Note: the PDK is modified. The flow below ran on ASAP7 with modified .lib files, in which the cells' delays, pin capacitances and power were randomly rescaled. The results are therefore not those of the original ASAP7. The other PDK files (.lef, .gds, wire RC) are unchanged.

## src/rtl/hazard_pkg.sv

```systemverilog
// Shared types and constants for the hazard lamp sequencer.
package hazard_pkg;

  localparam int unsigned MODE_W    = 2;
  localparam int unsigned MAX_LAMPS = 32;

  typedef enum logic [MODE_W-1:0] {
    CALM   = 2'b00,
    UP     = 2'b01,
    DOWN   = 2'b10,
    STEADY = 2'b11
  } mode_e;

endpackage

```

## src/rtl/tick_gen.sv

```systemverilog
// Pattern-step tick generator: one tick every TICK_DIV non-held cycles.
module tick_gen #(
  parameter int unsigned TICK_DIV = 1
) (
  input  logic clk,
  input  logic reset,
  input  logic hold,
  output logic tick
);

  localparam int unsigned       CNT_W = (TICK_DIV > 1) ? $clog2(TICK_DIV) : 1;
  localparam logic [CNT_W-1:0]  LAST  = CNT_W'(TICK_DIV - 1);

  logic [CNT_W-1:0] cnt_q, cnt_d;

  always_comb begin
    cnt_d = cnt_q;
    tick  = 1'b0;
    if (!hold) begin
      if (cnt_q == LAST) begin
        tick  = 1'b1;
        cnt_d = '0;
      end else begin
        cnt_d = cnt_q + CNT_W'(1);
      end
    end
  end

  always_ff @(posedge clk) begin
    if (reset) cnt_q <= '0;
    else       cnt_q <= cnt_d;
  end

endmodule

```

## src/rtl/hazard_sequencer.sv

```systemverilog
// Hazard lamp sequencer: lamp register is the pattern state, stepped on each tick
// according to the latched mode.
module hazard_sequencer
  import hazard_pkg::*;
#(
  parameter int unsigned NUM_LAMPS = 3,
  parameter int unsigned TICK_DIV  = 1
) (
  input  logic                 clk,
  input  logic                 reset,
  input  logic [MODE_W-1:0]    mode,
  input  logic                 hold,
  output logic [NUM_LAMPS-1:0] lamps,
  output logic                 wrap
);

  localparam logic [NUM_LAMPS-1:0] OUTER   = {1'b1, {(NUM_LAMPS-2){1'b0}}, 1'b1};
  localparam logic [NUM_LAMPS-1:0] INNER   = ~OUTER;
  localparam logic [NUM_LAMPS-1:0] ONE_LSB = {{(NUM_LAMPS-1){1'b0}}, 1'b1};
  localparam logic [NUM_LAMPS-1:0] ONE_MSB = {1'b1, {(NUM_LAMPS-1){1'b0}}};

  logic [NUM_LAMPS-1:0] lamps_q, lamps_d;
  mode_e                mode_q, mode_d;
  logic                 wrap_q, wrap_d;
  logic                 tick;

  tick_gen #(.TICK_DIV(TICK_DIV)) u_tick_gen (
    .clk   (clk),
    .reset (reset),
    .hold  (hold),
    .tick  (tick)
  );

  function automatic logic [NUM_LAMPS-1:0] start_pattern(input mode_e m);
    case (m)
      CALM:    return INNER;
      UP:      return ONE_LSB;
      DOWN:    return ONE_MSB;
      default: return '1;
    endcase
  endfunction

  function automatic logic is_legal(input mode_e m, input logic [NUM_LAMPS-1:0] p);
    logic onehot;
    onehot = (p != '0) && ((p & (p - ONE_LSB)) == '0);
    case (m)
      CALM:    return (p == OUTER) || (p == INNER);
      UP,
      DOWN:    return onehot;
      default: return p == '1;
    endcase
  endfunction

  // tick is only ever high when hold is low, so hold freezing falls out of the defaults.
  always_comb begin
    lamps_d = lamps_q;
    mode_d  = mode_q;
    wrap_d  = 1'b0;
    if (tick) begin
      if (mode_e'(mode) != mode_q) begin
        mode_d  = mode_e'(mode);
        lamps_d = start_pattern(mode_e'(mode));
      end else if (!is_legal(mode_q, lamps_q)) begin
        lamps_d = start_pattern(mode_q);
      end else begin
        case (mode_q)
          CALM:    lamps_d = (lamps_q == OUTER) ? INNER : OUTER;
          UP: begin
            if (lamps_q[NUM_LAMPS-1]) begin
              lamps_d = ONE_LSB;
              wrap_d  = 1'b1;
            end else begin
              lamps_d = lamps_q << 1;
            end
          end
          DOWN: begin
            if (lamps_q[0]) begin
              lamps_d = ONE_MSB;
              wrap_d  = 1'b1;
            end else begin
              lamps_d = lamps_q >> 1;
            end
          end
          default: lamps_d = '1;
        endcase
      end
    end
  end

  always_ff @(posedge clk) begin
    if (reset) begin
      lamps_q <= OUTER;
      mode_q  <= CALM;
      wrap_q  <= 1'b0;
    end else begin
      lamps_q <= lamps_d;
      mode_q  <= mode_d;
      wrap_q  <= wrap_d;
    end
  end

  assign lamps = lamps_q;
  assign wrap  = wrap_q;

endmodule

```

## config.mk

```make
export PLATFORM = asap7
export DESIGN_NAME = hazard_sequencer
export DESIGN_NICKNAME = d
export VERILOG_FILES = /design/src/rtl/hazard_pkg.sv /design/src/rtl/tick_gen.sv /design/src/rtl/hazard_sequencer.sv
export SDC_FILE = /design/constraint.sdc
export NUM_CORES = 1
export LEC_CHECK = 0
export ABC_AREA = 1
export BC_NLDM_LIB_FILES = /design/modified/asap7sc7p5t_AO_RVT_FF_nldm_211120.lib /design/modified/asap7sc7p5t_INVBUF_RVT_FF_nldm_220122.lib /design/modified/asap7sc7p5t_OA_RVT_FF_nldm_211120.lib /design/modified/asap7sc7p5t_SIMPLE_RVT_FF_nldm_211120.lib /design/modified/asap7sc7p5t_SEQ_RVT_FF_nldm_220123.lib
export BUFFER_PORTS_ARGS = -buffer_cell BUFx4_ASAP7_75t_R
export CELL_PAD_IN_SITES_DETAIL_PLACEMENT = 1
export CELL_PAD_IN_SITES_GLOBAL_PLACEMENT = 1
export CORE_UTILIZATION = 48
export CORNER = BC
export CTS_CLUSTER_SIZE = 10
export DETAILED_ROUTE_END_ITERATION = 8
export PLACE_DENSITY_LB_ADDON = 0.08
export SLEW_MARGIN = 20
export SYNTH_ARGS = -nofsm -noshare
export SYNTH_HDL_FRONTEND = slang
export SYNTH_SLANG_ARGS = --single-unit
```

## constraint.sdc

```tcl
# times in ps, capacitances in fF
create_clock -name clk -period 290 [get_ports clk]
set_clock_uncertainty 20 [all_clocks]
set_input_delay 43.5 -clock clk [delete_from_list [all_inputs] [get_ports clk]]
set_output_delay 43.5 -clock clk [all_outputs]
set_load 2 [all_outputs]
```

## asap7_excerpts/config.mk

```make
# Some lines of asap7/config.mk
# A value set with ?= is a default, which the design's own settings replace.
export DONT_USE_CELLS          = *x1p*_ASAP7* *xp*_ASAP7*
export DONT_USE_CELLS          += SDF* ICG*
export MIN_ROUTING_LAYER       ?= M2
export MIN_CLK_ROUTING_LAYER   ?= M4
export MAX_ROUTING_LAYER       ?= M7
```

## asap7_excerpts/tech.lef

```lef
# Some lines of asap7/lef/asap7_tech_1x_201209.lef
LAYER M1
  TYPE ROUTING ;
  DIRECTION VERTICAL ;
  PITCH 0.036 ;
  WIDTH 0.018 ;
END M1
LAYER M2
  TYPE ROUTING ;
  DIRECTION HORIZONTAL ;
  WIDTH 0.018 ;
  PITCH 0.045 0.036 ;
END M2
LAYER M3
  TYPE ROUTING ;
  DIRECTION VERTICAL ;
  PITCH 0.036 ;
  WIDTH 0.018 ;
END M3
LAYER M4
  TYPE ROUTING ;
  DIRECTION HORIZONTAL ;
  PITCH 0.048 ;
  WIDTH 0.024 ;
END M4
LAYER M5
  TYPE ROUTING ;
  DIRECTION VERTICAL ;
  PITCH 0.048 ;
  WIDTH 0.024 ;
END M5
LAYER M6
  TYPE ROUTING ;
  DIRECTION HORIZONTAL ;
  PITCH 0.064 ;
  WIDTH 0.032 ;
END M6
LAYER M7
  TYPE ROUTING ;
  DIRECTION VERTICAL ;
  PITCH 0.064 ;
  WIDTH 0.032 ;
  TYPE ROUTING ;
  DIRECTION VERTICAL ;
END M7
# Some lines of asap7/lef/asap7sc7p5t_28_R_1x_220121a.lef
SITE asap7sc7p5t
  CLASS CORE ;
  SIZE 0.054 BY 0.270 ;
END asap7sc7p5t
```

## asap7_excerpts/setRC.tcl

```tcl
# Some lines of asap7/setRC.tcl
# Resistance in kohm and capacitance in fF, per um of wire. Final timing uses extracted values instead.
set_layer_rc -layer M2 -resistance 4.62311E-02 -capacitance 1.84542E-01
set_layer_rc -layer M3 -resistance 3.63251E-02 -capacitance 1.53955E-01
set_layer_rc -layer M4 -resistance 2.03083E-02 -capacitance 1.89434E-01
set_layer_rc -layer M5 -resistance 1.93005E-02 -capacitance 1.71593E-01
set_layer_rc -layer M6 -resistance 1.18619E-02 -capacitance 1.76146E-01
set_layer_rc -layer M7 -resistance 1.25311E-02 -capacitance 1.47030E-01
set_wire_rc -signal -resistance 3.23151E-02 -capacitance 1.73323E-01
set_wire_rc -clock -resistance 5.13971E-02 -capacitance 1.44549E-01
```

## asap7_excerpts/modified/cells.lib

```liberty
/* Modified .lib (not the original ASAP7 values) */
/* An excerpt, not the whole library; the values are the modified ones that the flow read. It holds,
   for a selection of cell families, the type with the most total area after synthesis of the first
   run. It also covers part of the worst setup path after synthesis of the first run. Some of that
   path's arcs have their delay table, with only the index points near the path's slews and loads.
   Further tables are examples, with their first few index points only. Units and nominal
   conditions, the same in each file, are given once. Other cells, attributes and tables are
   omitted. */
/* /design/modified/asap7sc7p5t_AO_RVT_FF_nldm_211120.lib (modified) */
library (asap7sc7p5t_AO_RVT_FF_nldm_211120) {
  delay_model : table_lookup;
  capacitive_load_unit (1,ff);
  leakage_power_unit : "1pW";
  time_unit : "1ps";
  voltage_unit : "1V";
  input_threshold_pct_fall : 50;
  input_threshold_pct_rise : 50;
  nom_voltage : 0.77;
  output_threshold_pct_fall : 50;
  output_threshold_pct_rise : 50;
  slew_lower_threshold_pct_fall : 10;
  slew_lower_threshold_pct_rise : 10;
  slew_upper_threshold_pct_fall : 90;
  slew_upper_threshold_pct_rise : 90;
  lu_table_template (delay_template_7x7_x1) {
    variable_1 : input_net_transition;
    variable_2 : total_output_net_capacitance;
  }
  power_lut_template (power_template_7x7_x1) {
    variable_1 : input_transition_time;
    variable_2 : total_output_net_capacitance;
  }
  cell (AOI21x1_ASAP7_75t_R) {
    area : 0.11664;
    leakage_power () {
      value : 53.3231;
    }
    pin (Y) {
      direction : output;
      function : "(!A1 * !B) + (!A2 * !B)";
      max_capacitance : 23.04;
      timing () {
        related_pin : "A1";
        timing_sense : negative_unate;
        timing_type : combinational;
        cell_rise (delay_template_7x7_x1) {
          index_1 ("5, 10");
          index_2 ("0.36, 0.72");
          values ( \
            "4.95356, 5.81363", \
            "5.73393, 6.69007" \
          );
        }
      }
      internal_power () {
        related_pin : "B";
        when : "(!A1 * !A2)";
        rise_power (power_template_7x7_x1) {
          index_1 ("5, 10, 20");
          index_2 ("0.36, 0.72");
          values ( \
            "0.266336, 0.270257", \
            "0.261854, 0.264029", \
            "0.265335, 0.266113" \
          );
        }
      }
    }
    pin (A1) {
      direction : input;
      capacitance : 1.41336;
      rise_capacitance : 1.39454;
      fall_capacitance : 1.41336;
    }
    pin (A2) {
      direction : input;
      capacitance : 1.24234;
      rise_capacitance : 1.24128;
      fall_capacitance : 1.24234;
    }
    pin (B) {
      direction : input;
      capacitance : 1.41545;
      rise_capacitance : 1.41545;
      fall_capacitance : 1.41261;
    }
  }
}
/* /design/modified/asap7sc7p5t_INVBUF_RVT_FF_nldm_220122.lib (modified) */
library (asap7sc7p5t_INVBUF_RVT_FF_nldm_211120) {
  lu_table_template (delay_template_7x7_x1) {
    variable_1 : input_net_transition;
    variable_2 : total_output_net_capacitance;
  }
  cell (BUFx6f_ASAP7_75t_R) {
    area : 0.1458;
    leakage_power () {
      value : 195.697;
    }
    pin (Y) {
      direction : output;
      function : "A";
      max_capacitance : 184.32;
      timing () {
        related_pin : "A";
        timing_sense : positive_unate;
        timing_type : combinational;
        cell_rise (delay_template_7x7_x1) {
          index_1 ("5, 10");
          index_2 ("5.76, 11.52");
          values ( \
            "11.4617, 14.0761", \
            "12.8563, 15.448" \
          );
        }
      }
    }
    pin (A) {
      direction : input;
      capacitance : 1.2665;
      rise_capacitance : 1.2665;
      fall_capacitance : 1.26314;
    }
  }
  cell (INVx1_ASAP7_75t_R) {
    area : 0.04374;
    leakage_power () {
      value : 30.0069;
    }
    pin (Y) {
      direction : output;
      function : "!A";
      max_capacitance : 46.08;
    }
    pin (A) {
      direction : input;
      capacitance : 0.950365;
      rise_capacitance : 0.950312;
      fall_capacitance : 0.950365;
    }
  }
  cell (INVx2_ASAP7_75t_R) {
    area : 0.05832;
    pin (Y) {
      direction : output;
      function : "!A";
      max_capacitance : 92.16;
      timing () {
        related_pin : "A";
        timing_sense : negative_unate;
        timing_type : combinational;
        cell_rise (delay_template_7x7_x1) {
          index_1 ("10, 20");
          index_2 ("1.44, 2.88, 5.76");
          values ( \
            "4.83364, 6.56754, 9.49441", \
            "6.35939, 8.67243, 12.196" \
          );
        }
      }
    }
    pin (A) {
      direction : input;
      capacitance : 1.83543;
      rise_capacitance : 1.83409;
      fall_capacitance : 1.83543;
    }
  }
}
/* /design/modified/asap7sc7p5t_OA_RVT_FF_nldm_211120.lib (modified) */
library (asap7sc7p5t_OA_RVT_FF_nldm_211120) {
  lu_table_template (delay_template_7x7_x1) {
    variable_1 : input_net_transition;
    variable_2 : total_output_net_capacitance;
  }
  cell (OAI21x1_ASAP7_75t_R) {
    area : 0.11664;
    leakage_power () {
      value : 80.5856;
    }
    pin (Y) {
      direction : output;
      function : "(!A1 * !A2) + (!B)";
      max_capacitance : 46.08;
      timing () {
        related_pin : "A1";
        timing_sense : negative_unate;
        timing_type : combinational;
        cell_rise (delay_template_7x7_x1) {
          index_1 ("5, 10, 20");
          index_2 ("0.72, 1.44, 2.88");
          values ( \
            "7.70034, 9.63544, 13.3795", \
            "9.22082, 11.1256, 14.881", \
            "11.7583, 14.1142, 18.1371" \
          );
        }
      }
    }
    pin (A1) {
      direction : input;
      capacitance : 1.31356;
      rise_capacitance : 1.31356;
      fall_capacitance : 1.29842;
    }
    pin (A2) {
      direction : input;
      capacitance : 1.14366;
      rise_capacitance : 1.14227;
      fall_capacitance : 1.14366;
    }
    pin (B) {
      direction : input;
      capacitance : 1.46162;
      rise_capacitance : 1.46097;
      fall_capacitance : 1.46162;
    }
  }
}
/* /design/modified/asap7sc7p5t_SIMPLE_RVT_FF_nldm_211120.lib (modified) */
library (asap7sc7p5t_SIMPLE_RVT_FF_nldm_250407) {
  lu_table_template (delay_template_7x7) {
    variable_1 : input_net_transition;
    variable_2 : total_output_net_capacitance;
  }
  power_lut_template (power_template_7x7) {
    variable_1 : input_transition_time;
    variable_2 : total_output_net_capacitance;
  }
  cell (AND3x1_ASAP7_75t_R) {
    area : 0.08748;
    cell_leakage_power : 41.9135;
    leakage_power () {
      value : 41.9135;
    }
    pin (Y) {
      direction : output;
      function : "(A * B * C)";
      max_capacitance : 46.08;
      timing () {
        related_pin : "A";
        timing_sense : positive_unate;
        timing_type : combinational;
        cell_rise (delay_template_7x7) {
          index_1 ("5, 10");
          index_2 ("0.72, 1.44");
          values ( \
            "15.0723, 17.522", \
            "16.2739, 18.7099" \
          );
        }
      }
    }
    pin (A) {
      direction : input;
      capacitance : 0.764387;
      rise_capacitance : 0.763334;
      fall_capacitance : 0.764387;
    }
    pin (B) {
      direction : input;
      capacitance : 0.716563;
      rise_capacitance : 0.716563;
      fall_capacitance : 0.703493;
    }
    pin (C) {
      direction : input;
      capacitance : 0.755138;
      rise_capacitance : 0.755138;
      fall_capacitance : 0.741169;
    }
  }
  cell (NAND2x2_ASAP7_75t_R) {
    area : 0.1458;
    cell_leakage_power : 77.4049;
    leakage_power () {
      value : 77.4049;
    }
    pin (Y) {
      direction : output;
      function : "(!A) + (!B)";
      max_capacitance : 92.16;
      timing () {
        related_pin : "A";
        timing_sense : negative_unate;
        timing_type : combinational;
        cell_rise (delay_template_7x7) {
          index_1 ("10, 20, 40");
          index_2 ("1.44, 2.88");
          values ( \
            "6.91798, 8.42009", \
            "9.04665, 10.8446", \
            "12.1193, 14.4316" \
          );
        }
      }
      internal_power () {
        related_pin : "B";
        rise_power (power_template_7x7) {
          index_1 ("5, 10, 20");
          index_2 ("1.44, 2.88, 5.76");
          values ( \
            "0.595064, 0.649412, 0.697669", \
            "0.543269, 0.590693, 0.647292", \
            "0.522732, 0.549367, 0.591491" \
          );
        }
      }
    }
    pin (A) {
      direction : input;
      capacitance : 2.32999;
      rise_capacitance : 2.32999;
      fall_capacitance : 2.26017;
    }
    pin (B) {
      direction : input;
      capacitance : 2.46615;
      rise_capacitance : 2.46192;
      fall_capacitance : 2.46615;
    }
  }
  cell (NOR2x1_ASAP7_75t_R) {
    area : 0.08748;
    cell_leakage_power : 43.1205;
    leakage_power () {
      value : 43.1205;
    }
    pin (Y) {
      direction : output;
      function : "(!A * !B)";
      max_capacitance : 46.08;
      timing () {
        related_pin : "B";
        timing_sense : negative_unate;
        timing_type : combinational;
        cell_rise (delay_template_7x7) {
          index_1 ("5, 10, 20");
          index_2 ("1.44, 2.88, 5.76");
          values ( \
            "6.90378, 10.1965, 16.6594", \
            "8.20419, 11.5238, 18.0108", \
            "10.3552, 14.2405, 20.7598" \
          );
        }
      }
    }
    pin (A) {
      direction : input;
      capacitance : 1.38359;
      rise_capacitance : 1.33699;
      fall_capacitance : 1.38359;
    }
    pin (B) {
      direction : input;
      capacitance : 1.40232;
      rise_capacitance : 1.40232;
      fall_capacitance : 1.39983;
    }
  }
  cell (OR2x2_ASAP7_75t_R) {
    area : 0.08748;
    cell_leakage_power : 67.2834;
    leakage_power () {
      value : 67.2834;
    }
    pin (Y) {
      direction : output;
      function : "(A) + (B)";
      max_capacitance : 92.16;
      timing () {
        related_pin : "B";
        timing_sense : positive_unate;
        timing_type : combinational;
        cell_rise (delay_template_7x7) {
          index_1 ("10, 20");
          index_2 ("1.44, 2.88");
          values ( \
            "14.4413, 16.6931", \
            "17.1065, 19.3557" \
          );
        }
      }
    }
    pin (A) {
      direction : input;
      capacitance : 0.556895;
      rise_capacitance : 0.544666;
      fall_capacitance : 0.556895;
    }
    pin (B) {
      direction : input;
      capacitance : 0.554881;
      rise_capacitance : 0.554881;
      fall_capacitance : 0.554327;
    }
  }
  cell (XOR2x2_ASAP7_75t_R) {
    area : 0.16038;
    cell_leakage_power : 93.0548;
    leakage_power () {
      value : 93.0548;
    }
    pin (Y) {
      direction : output;
      function : "(A * !B) + (!A * B)";
      max_capacitance : 92.16;
      timing () {
        related_pin : "A";
        timing_sense : non_unate;
        timing_type : combinational;
        cell_rise (delay_template_7x7) {
          index_1 ("5, 10, 20");
          index_2 ("1.44, 2.88, 5.76");
          values ( \
            "18.542, 20.6172, 24.1497", \
            "19.7198, 21.7983, 25.3302", \
            "21.7682, 23.8484, 27.3825" \
          );
        }
      }
    }
    pin (A) {
      direction : input;
      capacitance : 0.946035;
      rise_capacitance : 0.872783;
      fall_capacitance : 0.946035;
    }
    pin (B) {
      direction : input;
      capacitance : 1.02765;
      rise_capacitance : 1.02765;
      fall_capacitance : 1.02144;
    }
  }
}
/* /design/modified/asap7sc7p5t_SEQ_RVT_FF_nldm_220123.lib (modified) */
library (asap7sc7p5t_SEQ_RVT_FF_nldm_220123) {
  lu_table_template (delay_template_7x7) {
    variable_1 : input_net_transition;
    variable_2 : total_output_net_capacitance;
  }
  power_lut_template (passive_power_template_7x1) {
    variable_1 : input_transition_time;
  }
  cell (DFFHQNx1_ASAP7_75t_R) {
    area : 0.2916;
    leakage_power () {
      value : 137.135;
    }
    pin (QN) {
      direction : output;
      function : "IQN";
      max_capacitance : 46.08;
      timing () {
        related_pin : "CLK";
        timing_sense : non_unate;
        timing_type : rising_edge;
        cell_rise (delay_template_7x7) {
          index_1 ("5, 10, 20");
          index_2 ("0.72, 1.44, 2.88");
          values ( \
            "20.5905, 22.6226, 25.9451", \
            "21.55, 23.5578, 26.884", \
            "23.1139, 25.1472, 28.4691" \
          );
        }
      }
    }
    pin (CLK) {
      direction : input;
      capacitance : 0.53245;
      rise_capacitance : 0.527798;
      fall_capacitance : 0.53245;
      internal_power () {
        when : "(!D * !QN)";
        fall_power (passive_power_template_7x1) {
          index_1 ("5, 10, 20");
          values ( \
            "0.47446, 0.47063, 0.467221" \
          );
        }
      }
    }
    pin (D) {
      direction : input;
      capacitance : 0.633777;
      rise_capacitance : 0.633777;
      fall_capacitance : 0.631641;
    }
    ff (IQN,IQNN) {
      clocked_on : "CLK";
      next_state : "!D";
    }
  }
}
```

(results with the modified .lib)
Word-level counts from Yosys, hierarchy flattened
Cells that the tools add are included.
{ "totals": {"regBits": 7, "in_bits": 5, "out_inout_bits": 4} }
{ "classes": {"add_sub_neg": 2, "eq_ne": 8, "n_mux": 17, "bitwise_logic": 3, "reduce_logical": 9} }
{ "op_table": {"columns": ["op", "n"], "rows": [
  ["3-bit one-hot mux with 3 select lines", 3],
  ["3-bit 2-to-1 mux", 5],
  ["1-bit 2-to-1 mux", 7],
  ["3-bit equality test (second input constant)", 2],
  ["2-bit by 1-bit equality test with 1-bit output (second input constant)", 2],
  ["2-bit equality test (second input constant)", 2],
  ["2-bit logical NOT", 2],
  ["1-bit one-hot mux with 2 select lines", 2],
  ["4-bit OR reduction", 1],
  ["3-bit bitwise AND", 1],
  ["3-bit by 2-bit equality test with 1-bit output (second input constant)", 1],
  ["3-bit logical NOT", 1],
  ["3-bit nonzero test", 1],
  ["3-bit by 1-bit subtractor with 3-bit output (second input constant)", 1],
  ["2-bit inequality test", 1],
  ["1-bit NOT", 2],
  ["2-bit AND reduction", 1],
  ["2-bit OR reduction", 1],
  ["1-bit adder (second input constant)", 1],
  ["1-bit logical AND", 1],
  ["1-bit logical OR", 1]
]} }

Longest topological paths before layout
Gate-level depths: netlist of the first run.
{ "logic_depth": {"word_depth": 9, "depth_mapped": 11} }

Hierarchy
A second synthesis of the first run with hierarchy kept.
{ "unflattened": {"cells_unflattened": 86, "area_unflattened_um2": 10.250} }
{ "modules_own_cells": {"columns": ["module", "n_inst", "cells_per_inst", "area_per_inst_um2", "seq_area_each_um2"], "rows": [
  ["hazard_sequencer", 1, 85, 10.191, 1.750],
  ["tick_gen", 1, 1, 0.058, 0.000]
]} }

Worst setup path after synthesis of the first run
Ideal clock, no wire load.
{ "synth_timing": {"path_kind": "reg-to-reg", "from": "reg mode_q[1]", "to": "reg lamps_q[2] (netlist: lamps[2])", "t_arrival_ps": 122.0, "required_time_ps": 260.7, "slack_ps": 138.7, "stages_incl_launch_ff": 11, "period_less_slack_ps": 151.3, "path_cell_list": "DFFHQNx1 > BUFx6f > INVx4 > NOR2x1 > NOR2x2 > INVx2 > NAND2x2 > NAND2x2 > OR2x2 > NAND2x2 > NAND2x2"} }
{ "synth_between": {"elab_chain_cells": 7, "elab_cells_between_ends": 12, "classes_between": "eq/ne: 3; mux: 7; reduce/logical: 2"} }
{ "synth_lines": {"columns": ["item", "line_no", "text"], "rows": [
  ["start, declared", "hazard_sequencer.sv:23", "mode_e mode_q, mode_d;"],
  ["start signal, assigned", "hazard_sequencer.sv:97", "mode_q <= mode_d;"],
  ["2-bit equality test or 2-bit by 1-bit equality test with 1-bit output (tied branches)", "hazard_sequencer.sv:35, hazard_sequencer.sv:46, hazard_sequencer.sv:66", null],
  ["2-bit OR reduction", "hazard_sequencer.sv:46", "case (m)"],
  ["1-bit one-hot mux with 2 select lines", "hazard_sequencer.sv:46", null],
  ["1-bit 2-to-1 mux", "hazard_sequencer.sv:60", "if (mode_e'(mode) != mode_q) begin"],
  ["1-bit 2-to-1 mux", "hazard_sequencer.sv:59", "if (tick) begin"],
  ["3-bit 2-to-1 mux", "hazard_sequencer.sv:63", "end else if (!is_legal(mode_q, lamps_q)) begin"],
  ["3-bit 2-to-1 mux *", "hazard_sequencer.sv:60", null],
  ["end signal, assigned", "hazard_sequencer.sv:96", "lamps_q <= lamps_d;"],
  ["end, declared", "hazard_sequencer.sv:22", "logic [NUM_LAMPS-1:0] lamps_q, lamps_d;"]
]} }
Every way passes the cells marked *; elsewhere a longest branch is shown, timed or not. The select of a mux whose other input is x is not followed.
A chain may end at the register's enable or synchronous reset.

Final worst setup path of the first run
{ "layout_timing": {"from": "reg mode_q[0]", "to": "reg lamps_q[2] (netlist: lamps[2])"} }
Same word-level chain as after synthesis.

The excerpt's cells in the synthesized netlist of the first run
{ "synth_cells_by_type": {"columns": ["cell", "n", "total_area_um2"], "rows": [
  ["DFFHQNx1", 6, 1.750],
  ["NAND2x2", 7, 1.021],
  ["AOI21x1", 6, 0.700],
  ["NOR2x1", 8, 0.700],
  ["OAI21x1", 6, 0.700],
  ["BUFx6f", 4, 0.583],
  ["INVx1", 9, 0.394],
  ["XOR2x2", 2, 0.321],
  ["AND3x1", 2, 0.175],
  ["OR2x2", 1, 0.087],
  ["INVx2", 1, 0.058],
  ["other types (17)", 34, 4.053],
  ["total", 86, 10.541]
]} }

Slew, load and delay along the worst setup path after synthesis of the first run
Ideal clock, no wire load.
{ "synth_launch": {"path_kind": "reg-to-reg", "launch_clock_arrival_ps": 0.0} }
{ "synth_arcs": {"columns": ["cell", "pins", "edge_in_out", "input_slew_ps", "fanout", "load_cap_fF", "cell_delay_ps", "t_out_ps"], "rows": [
  ["DFFHQNx1", "CLK -> QN", "rise -> rise", 0.0, 1, 1.27, 21.2, 21.2],
  ["BUFx6f", "A -> Y", "rise -> rise", 9.9, 6, 10.26, 14.9, 36.0],
  ["INVx4", "A -> Y", "rise -> fall", 12.1, 4, 5.10, 6.0, 42.0],
  ["NOR2x1", "B -> Y", "fall -> rise", 7.2, 3, 4.35, 14.1, 56.1],
  ["NOR2x2", "A -> Y", "rise -> fall", 24.9, 3, 4.40, 14.0, 70.1],
  ["INVx2", "A -> Y", "fall -> rise", 16.4, 1, 2.33, 7.1, 77.2],
  ["NAND2x2", "A -> Y", "rise -> fall", 8.5, 4, 6.39, 8.5, 85.7],
  ["NAND2x2", "A -> Y", "fall -> rise", 14.8, 3, 2.72, 9.4, 95.2],
  ["OR2x2", "B -> Y", "rise -> rise", 12.6, 1, 2.33, 16.5, 111.7],
  ["NAND2x2", "A -> Y", "rise -> fall", 10.0, 1, 2.47, 5.7, 117.4],
  ["NAND2x2", "B -> Y", "fall -> rise", 8.4, 1, 0.63, 4.6, 122.0]
]} }
{ "synth_path_end": {"t_arrival_ps": 122.0, "required_time_ps": 260.7, "slack_ps": 138.7} }

(results with the modified .lib)
==> results.yml, run 1 <==
placement:
  io_buffers: 8
  dp_hpwl_um: 152
  dp_worst_setup_slack_ps: 119
  place_congestion: 0.496
  numPlacedInstances: 121
drt:
  wl_per_cell_um: 1.45
  drtAntennaViolNets: 0
  wirelength_um: 180
  dr.pass1.iters: 2
  drc: 0
  vias: 670
  drt_iter0_drc: 18
  via_per_inst: 5.40
logic_synthesis:
  syn-num-nets: 91
  synthCells: 86
  netlist_top_cells_area: "DFFHQNx1 17%, NAND2x2 9.7%, NAND2x1 7.5%, AOI21x1 6.6%, NOR2x1 6.6%"
  synth_top_cell_area_share_pct: 16.6
  synth.distinct_cells: 28
  synth-seq-cells: 6
  ys_seq_area_share_pct: 16.6
  synth_warnings: 1
  syn_area_per_cell_um2: 0.123
  netlist_area_um2: 10.5
  yosysTopAreaCell: "DFFHQNx1"
power:
  pwr_density_cell_mw_per_mm2: 10600
  p_leak_nw: 5.20
  irDropWorstVdd_uv: 2970
cells_and_area:
  antenna_cells: 0
  nets: 97
  areaGrowthSynthToFinish_pct: 9.82
  final_layout_size_suffix_gt1_share_pct: 36.7
  final_util_pct: 54.3
  nFillCells: 171
  instances_no_fill: 124
setup_path:
  worstPathRequired_ps: 291
  cpPeakStageDelay_ps: 45
  arrival_ps: 173
  cp_slowest_cell: "DFFHQNx1"
  critPathMaxFanout: 9
  path_common_cell: "NAND2x2"
  critical_path.startpoint_type: "flop"
  crit_type: "reg -> reg"
  cp-end-kind: "flop"
  path_cells: "NOR2x1 > NOR2x2 > INVx2 > NAND2x2 > NAND2x2 > OR2x2 > NAND2x2 > NAND2x2"
cts:
  holdBufCountCts: 0
  htree_levels: 1
  cts_setup_buffers: 0
  cts_buffers: 3
  clkTransAtPathRegs_ps: 9
  cts_sinks: 6
  cts_resized: 0
  clock_path_buffers: 2
  cts_root_buf: "BUFx2"
  worstSkewPairLatency_ps: 24
  cts_tree: "built"
global_routing:
  track_usage_pct: 5.88
  grt_util_m4_pct: 1.36
  grt_pass1_vias: 705
  grt_overflow: 0
  use_m2_pct: 13.1
  grt_use_m3_pct: 12.0
  grt_pass1_wl_um: 317
  grt_max_degree: 10
  grt.busiest_layer: "M2"
floorplan:
  num_rows: 17
  io_pins: 9
  die-height_um: 6.69
  core-area_um2: 21.3
  die_area_um2: 44.7
  start_util_pct: 49.5
  die_w_um: 6.69
sta:
  period_needed_ps: 172
  tns_ps: 0
  slew_headroom_pct: 80.3
  worst_slew_pin_slew_ps: 63.1
  hold_ws_ps: 15.8
  fmax_mhz: 5810
  setup_ws_ps: 118
  period_share_pct: 59.4
  slew_viol_final: 0
  setup_viol: 0
  hold_viol_final: 0
  rsz0062_at_grt: "no"
hold_path:
  holdCritPathClass: "in -> reg"
flow_run:
  drv_cap: 0
run_status:
  outcome: "finished, final reports clean"
==> where the power goes <==
group	switching, W	internal [W]	leakage, nW
sequential	0.0000112	0.0000226	0.845
clock	0.0000120	0.0000110	0.0979
combinational	0.0000418	0.0000239	4.26
==> cells in the mapped netlist <==
| master | number |
|---|---|
| OR2x2 | 1 |
| BUFx6f | 4 |
| BUFx2 | 2 |
| AO21x1 | 6 |
| DFFHQNx1 | 6 |
| XNOR2x2 | 1 |
| OAI21x1 | 6 |
| AND2x2 | 1 |
| INVx6 | 1 |
| AO31x2 | 1 |
| NAND2x2 | 7 |
| INVx2 | 1 |
| AND4x1 | 1 |
| AOI211x1 | 2 |
| NOR2x2 | 2 |
| INVx4 | 1 |
| AOI21x1 | 6 |
| AND3x1 | 2 |
| INVx3 | 1 |
| NOR2x1 | 8 |
| OA21x2 | 1 |
| NAND3x2 | 1 |
| AOI22x1 | 2 |
| BUFx12f | 1 |
| XOR2x2 | 2 |
| NAND2x1 | 9 |
| INVx1 | 9 |
| INVx8 | 1 |
==> logic make-up after synthesis <==
family / Yosys count / synth area share (%)
AND/OR/NAND/NOR: 32 / 33.6
AO/OA/AOI/OAI: 24 / 27.5
buffers and inverters: 21 / 17.7
flip-flops: 6 / 16.6
XOR/XNOR: 3 / 4.56
==> sequential cells by signal (all words and copies together), names as in the netlist <==
signal / cells
lamps: 3
mode_q: 2
wrap: 1
==> stage by stage <==
| stage | total power [W] | area, um2 |
|---|---|---|
| floorplan | 0.0000975 | 10.5 |
| global placement | 0.0000999 | 11.4 |
| detailed placement | 0.000100 | 11.4 |
| CTS | 0.000123 | 11.6 |
| global route | 0.000128 | 11.6 |
| finish | 0.000123 | 11.6 |
==> per-layer routing <==
metal | up-vias | routed length (um)
M1 | 278 | -
M2 | 355 | 76
M5 | 0 | 4
M6 | 0 | 0
M4 | 8 | 7
M3 | 29 | 92
M7 | - | 0
==> critical path, delay by kind of cell, from the launching register on <==
| kind | cells | cell delay [ps] |
|---|---|---|
| AND/OR/NAND/NOR | 7 | 92 |
| flip-flops | 1 | 45 |
| buffers and inverters | 1 | 7 |
==> path summary, 6_finish.rpt <==
path,endpoint,slack [ps],cells past startpoint,startpoint
worst max-delay path,lamps[2]$_SDFFE_PP1P_,118,8,mode_q[0]$_SDFFE_PP0P_
worst min-delay path,mode_q[0]$_SDFFE_PP0P_,16,2,reset
worst max register to register,lamps[2]$_SDFFE_PP1P_,118,8,mode_q[0]$_SDFFE_PP0P_
worst min register to register,mode_q[0]$_SDFFE_PP0P_,34,2,mode_q[0]$_SDFFE_PP0P_
==> final cells by class <==
class / instances / area (um2) / share of cell area [%]
multi-input combinational: 59 / 6.93 / 59.8
sequential: 6 / 1.75 / 15.1
tap: 34 / 0.991 / 8.56
inverter: 14 / 0.875 / 7.56
timing repair buffer: 8 / 0.816 / 7.05
clock buffer: 3 / 0.219 / 1.89
==> cells in the final DEF (no fill, tap or decap) <==
cell / n
AND2x2: 1
NOR2x2: 2
INVx8: 1
NAND3x2: 1
AND3x1: 2
AO31x2: 1
INVx4: 1
DFFHQNx1: 6
INVx1: 9
OA21x2: 1
INVx6: 1
OAI21x1: 6
INVx3: 1
AND4x1: 1
XNOR2x2: 1
XOR2x2: 2
NAND2x1: 9
OR2x2: 1
AO21x1: 6
AOI211x1: 2
NOR2x1: 8
AOI21x1: 6
BUFx4: 8
NAND2x2: 7
BUFx2: 3
INVx2: 1
AOI22x1: 2
Note: power is estimated with default switching activity, not from simulation.
==> inputs of run 2 (changes only) <==
--- a/config.mk
+++ b/config.mk
@@ -10,7 +10,7 @@
 export BUFFER_PORTS_ARGS = -buffer_cell BUFx4_ASAP7_75t_R
 export CELL_PAD_IN_SITES_DETAIL_PLACEMENT = 1
 export CELL_PAD_IN_SITES_GLOBAL_PLACEMENT = 1
-export CORE_UTILIZATION = 48
+export CORE_UTILIZATION = 45
 export CORNER = BC
 export CTS_CLUSTER_SIZE = 10
 export DETAILED_ROUTE_END_ITERATION = 8
==> constraint.sdc (replaced) <==
# times in ps, capacitances in fF
create_clock -name clk -period 170 [get_ports clk]
set_clock_uncertainty 20 [all_clocks]
set_input_delay 25.5 -clock clk [delete_from_list [all_inputs] [get_ports clk]]
set_output_delay 25.5 -clock clk [all_outputs]
set_load 2 [all_outputs]
(results with the modified .lib)
==> run 2 against run 1 <==
Against the previous run:
- critical path depth rose by 1
- clock power rose by 67%
- worst setup slack got worse by 110 ps
- core utilization rose by 1.4 points
- critical endpoint unchanged
- sequential cell count did not move
- largest cell class unchanged
- first-iteration DRC count fell by 94%
- non-clock buffer count rose by 7
- via count rose by 2.7%
==> results.yml, run 2 (synthesis gave the netlist of run 1 again) <==
floorplan:
  io_pins: 9
  die_w_um: 6.84
  core-area_um2: 22.1
  die_area_um2: 46.8
  start_util_pct: 47.8
  num_rows: 17
  die-height_um: 6.84
cts:
  clkTransAtPathRegs_ps: 9
  worstSkewPairLatency_ps: 23
  cts_buffers: 3
  clock_path_buffers: 2
  htree_levels: 1
  cts_tree: "built"
  cts_resized: 0
  cts_sinks: 6
  cts_root_buf: "BUFx2"
global_routing:
  track_usage_pct: 5.60
  grt_max_degree: 8
  grt_pass1_wl_um: 310
  grt_overflow: 0
  grt_pass1_vias: 742
power:
  irDropWorstVdd_uv: 5140
  p_leak_nw: 5.79
  pwr_density_cell_mw_per_mm2: 17700
setup_path:
  critical_path.startpoint_type: "flop"
  worstPathRequired_ps: 170
  critPathMaxFanout: 6
  r2r_end: "lamps[2]$_SDFFE_PP1P_"
  r2r_setup_slack_ps: 10
  arrival_ps: 161
  r2r_start: "lamps[1]$_SDFFE_PP0P_"
  reg2reg_depth: 9
  cp-end-kind: "flop"
  crit_type: "reg -> reg"
sta:
  fmax_mhz: 6230
  period_needed_ps: 160
  rsz0062_at_grt: "no"
  slew_viol_final: 0
  setup_viol: 0
  worst_slew_pin_slew_ps: 53.3
  tns_ps: 0
  hold_ws_ps: 6.54
  period_share_pct: 94.4
  hold_viol_final: 0
  slew_headroom_pct: 83.3
drt:
  dr.pass1.iters: 2
  drc: 0
  drtAntennaViolNets: 0
  via_per_inst: 5.25
  wirelength_um: 180
  wl_per_cell_um: 1.37
  drt_iter0_drc: 1
  vias: 688
run_status:
  outcome: "finished, final reports clean"
placement:
  dpl_cell_area_um2: 12.0
  dp_hpwl_um: 160
  io_buffers: 8
  place_congestion: 0.481
hold_path:
  whs_path_depth: 3
  hold_end: "mode_q[0]$_SDFFE_PP0P_"
  holdCritPathClass: "in -> reg"
  hp-start: "mode[0]"
cells_and_area:
  final_layout_size_suffix_gt1_share_pct: 41.2
  nets: 104
  largest_reg_flops: 3
  areaGrowthSynthToFinish_pct: 16.6
  final_cell_mix: "9 x INVx1, 9 x NAND2x1, 8 x NOR2x1, 8 x BUFx4, 7 x NAND2x2"
  fin_area_um2: 12.3
  antenna_cells: 0
flow_run:
  drv_cap: 0
==> run 2: changes by cell type in the layout (fill, tap and decap cells not counted) <==
cell / before / now
BUFx6f: 0 / 2
BUFx3: 0 / 4
BUFx2: 3 / 4
==> run 2: final cells by class <==
cell class,instances,area [um2]
clock buffer,3,0.219
fill,166,9.77
inverter,14,0.875
multi-input combinational,59,6.93
sequential,6,1.75
tap,34,0.991
timing repair buffer,15,1.53
==> run 2: what timing repair did <==
| action | 4_1_cts | 5_1_grt |
|---|---|---|
| hold buffers | 1 | 0 |
| endpoints found under the hold margin | 2 | 0 |
| setup buffers | 0 | 0 |
==> run 2: worst max-delay path, cell delays in order (launching register included) <==
cell and delay (ps):
DFFHQNx1 41, NAND2x1 14, INVx1 9, NAND2x1 8
OAI21x1 12, NAND2x2 13, NAND2x2 7, OR2x2 19
NAND2x2 8, NAND2x2 4
==> run 2: power breakdown <==
part	switching (W)	total [W]	internal (W)	leakage, nW
Clock	0.0000196	0.0000384	0.0000188	0.0979
Sequential	0.0000107	0.0000492	0.0000385	0.845
Combinational	0.0000820	0.000130	0.0000478	4.84
Total	0.000112	0.000217	0.000105	5.79
==> run 2: worst max-delay path by stage <==
stage	from	to	slack (ps)	depth (start not counted)
floorplan	mode_q[1]$_SDFFE_PP0P_	lamps[2]$_SDFFE_PP1P_	19	10
global placement	lamps[1]$_SDFFE_PP0P_	lamps[2]$_SDFFE_PP1P_	10	9
detailed placement	mode_q[1]$_SDFFE_PP0P_	lamps[2]$_SDFFE_PP1P_	9	9
CTS	lamps[1]$_SDFFE_PP0P_	lamps[2]$_SDFFE_PP1P_	9	9
global route	lamps[1]$_SDFFE_PP0P_	lamps[2]$_SDFFE_PP1P_	4	9
finish	lamps[1]$_SDFFE_PP0P_	lamps[2]$_SDFFE_PP1P_	10	9
==> run 2: metrics by stage <==
stage	worst slack, ps	util, %	instances	power (W)
3_3_place_gp	10.2	54.4	127	0.000180
4_1_cts	9.22	55.7	131	0.000220
2_1_floorplan	18.7	-	86	0.000166
3_5_place_dp	9.43	54.4	127	0.000181
6_report	9.53	55.7	131	0.000217
5_1_grt	3.60	55.7	131	0.000227
==> run 2: metal layers <==
metal | GRT usage [%] | share of wire, % | routed length [um]
M7 | 0 | 0 | 0
M6 | 0 | 0 | 0
M5 | 1.27 | 2.8 | 5
M4 | 1.62 | 5.0 | 9
M3 | 11.7 | 49 | 88
M2 | 12.5 | 43 | 77
==> inputs of run 3 (changes only) <==
--- a/config.mk
+++ b/config.mk
@@ -10,11 +10,13 @@
 export BUFFER_PORTS_ARGS = -buffer_cell BUFx4_ASAP7_75t_R
 export CELL_PAD_IN_SITES_DETAIL_PLACEMENT = 1
 export CELL_PAD_IN_SITES_GLOBAL_PLACEMENT = 1
+export CORE_MARGIN = 1.5
 export CORE_UTILIZATION = 45
 export CORNER = BC
 export CTS_CLUSTER_SIZE = 10
 export DETAILED_ROUTE_END_ITERATION = 8
 export PLACE_DENSITY_LB_ADDON = 0.08
+export SETUP_SLACK_MARGIN = 50.0
 export SLEW_MARGIN = 20
 export SYNTH_ARGS = -nofsm -noshare
 export SYNTH_HDL_FRONTEND = slang
(results with the modified .lib)
==> run 3 against run 2 <==
Against the previous run:
- final cell count increased by 19%
- critical path depth decreased by 1
- global-route usage about the same
- design area increased by 24%
- non-clock buffer count increased by 25
- critical endpoint is now lamps[1]$_SDFFE_PP0P_
- core utilization increased by 13 points
- highest routed layer unchanged
- sequential share of layout area decreased by 2.6 points
- via count increased by 28%
==> results.yml, run 3 (synthesis gave the netlist of run 1 again) <==
global_routing:
  grt_overflow: 0
  use_m2_pct: 12.2
  track_usage_pct: 5.62
  grt.busiest_layer: "M2"
  grt_max_degree: 9
  grt_use_m3_pct: 11.5
  grt_pass1_vias: 865
  grt_pass1_wl_um: 421
  grt_util_m4_pct: 0.688
placement:
  io_buffers: 8
  place_congestion: 0.495
  numPlacedInstances: 127
  dp_hpwl_um: 152
  dpl_cell_area_um2: 12.2
power:
  p_leak_nw: 8.37
  pwr_density_cell_mw_per_mm2: 17600
  irDropWorstVdd_uv: 6220
cells_and_area:
  fin_area_um2: 15.3
  instances_no_fill: 156
  nets: 129
  areaGrowthSynthToFinish_pct: 44.8
  final_util_pct: 69.2
  final_layout_size_suffix_gt1_share_pct: 59.8
  final_cell_mix: "23 x BUFx3, 9 x NAND2x2, 9 x BUFx6f"
  antenna_cells: 0
  layout_commonest_cell: "BUFx3"
  nFillCells: 182
  largest_reg_flops: 3
cts:
  cts_buffers: 3
  worstSkewPairLatency_ps: 24
  clkTransAtPathRegs_ps: 10
  htree_levels: 1
  clock_path_buffers: 2
  cts_root_buf: "BUFx2"
  cts_tree: "built"
  cts_sinks: 6
sta:
  fmax_mhz: 6540
  slew_viol_final: 0
  period_needed_ps: 153
  period_share_pct: 89.9
  hold_viol_final: 0
  tns_ps: 0
  worst_slew_pin_slew_ps: 36.9
  rsz0062_at_grt: "yes"
  setup_viol: 0
  hold_ws_ps: 7.28
  slew_headroom_pct: 88.5
setup_path:
  critPathMaxFanout: 6
  arrival_ps: 153
  r2r_setup_slack_ps: 17
  critical_path.startpoint_type: "flop"
  worstPathRequired_ps: 170
  cp-end-kind: "flop"
  crit_type: "reg -> reg"
flow_run:
  drv_cap: 0
floorplan:
  die_w_um: 7.84
  core-area_um2: 22.1
  num_rows: 17
  die-height_um: 7.84
  io_pins: 9
  die_area_um2: 61.4
  start_util_pct: 47.8
drt:
  drt_iter0_drc: 3
  wirelength_um: 313
  drtAntennaViolNets: 0
  wl_per_cell_um: 2.01
  dr.pass1.iters: 2
  via_per_inst: 5.65
  vias: 881
  drc: 0
hold_path:
  holdCritPathClass: "in -> reg"
run_status:
  outcome: "finished, final reports clean"
## run 3: cell count changes in the layout (fill, tap and decap cells not counted), moves of 2 or more
cell,before,now
BUFx3,4,23
BUFx4,8,5
BUFx4f,0,2
BUFx6f,2,9
DFFHQNx1,6,4
DFFHQNx2,0,2
INVx1,9,7
INVx2,1,3
NAND2x1,9,7
NAND2x2,7,9
## run 3: critical path, cell delays in order (launching register included)
cell and delay [ps]:
DFFHQNx2 38, INVx4 9, NAND2x2 6, OAI21x1 11, AOI21x1 17, BUFx3 17
AOI21x1 8, OAI21x1 9, AOI21x1 9
## run 3: where the power goes
part           internal (W)  switching (W)
registers         0.0000388     0.00000932
logic             0.0000773       0.000103
clock network     0.0000188      0.0000213
total              0.000135       0.000133
## run 3: final cells by class
cell class	instances	area, um2	area share (%)
Timing Repair Buffer	40	4.14	27.1
Inverter	14	0.919	6.02
Sequential cell	6	1.78	11.7
Tap cell	34	0.991	6.49
Clock buffer	3	0.219	1.43
Multi-Input combinational cell	59	7.22	47.3
## run 3: timing repair
item	4_1_cts	5_1_grt
endpoints found under the hold margin	2	0
gates resized for setup	13	2
setup buffers	20	5
setup endpoints to repair	9	9
pin swaps	18	13
hold buffers	1	0
## run 3: per-stage QoR
stage | worst slack (ps) | power (W)
floorplan | 22.6 | 0.000170
detailed placement | 10.0 | 0.000182
CTS | 21.5 | 0.000255
finish | 17.1 | 0.000268
global placement | 9.55 | 0.000182
global route | 13.3 | 0.000277
## run 3: worst paths after layout
| check | from | end | depth (start not counted) |
|---|---|---|---|
| worst max-delay path | lamps[1]$_SDFFE_PP0P_ | lamps[1]$_SDFFE_PP0P_ | 8 |
| worst min-delay path | reset | mode_q[0]$_SDFFE_PP0P_ | 3 |
| worst max register to register | lamps[1]$_SDFFE_PP0P_ | lamps[1]$_SDFFE_PP0P_ | 8 |
| worst min register to register | mode_q[0]$_SDFFE_PP0P_ | mode_q[0]$_SDFFE_PP0P_ | 4 |
## run 3: layer usage
layer / vias to the layer above / routed length [um]
M7: - / 0
M6: 0 / 0
M5: 0 / 12
M4: 10 / 14
M3: 42 / 165
M2: 487 / 121
M1: 342 / -
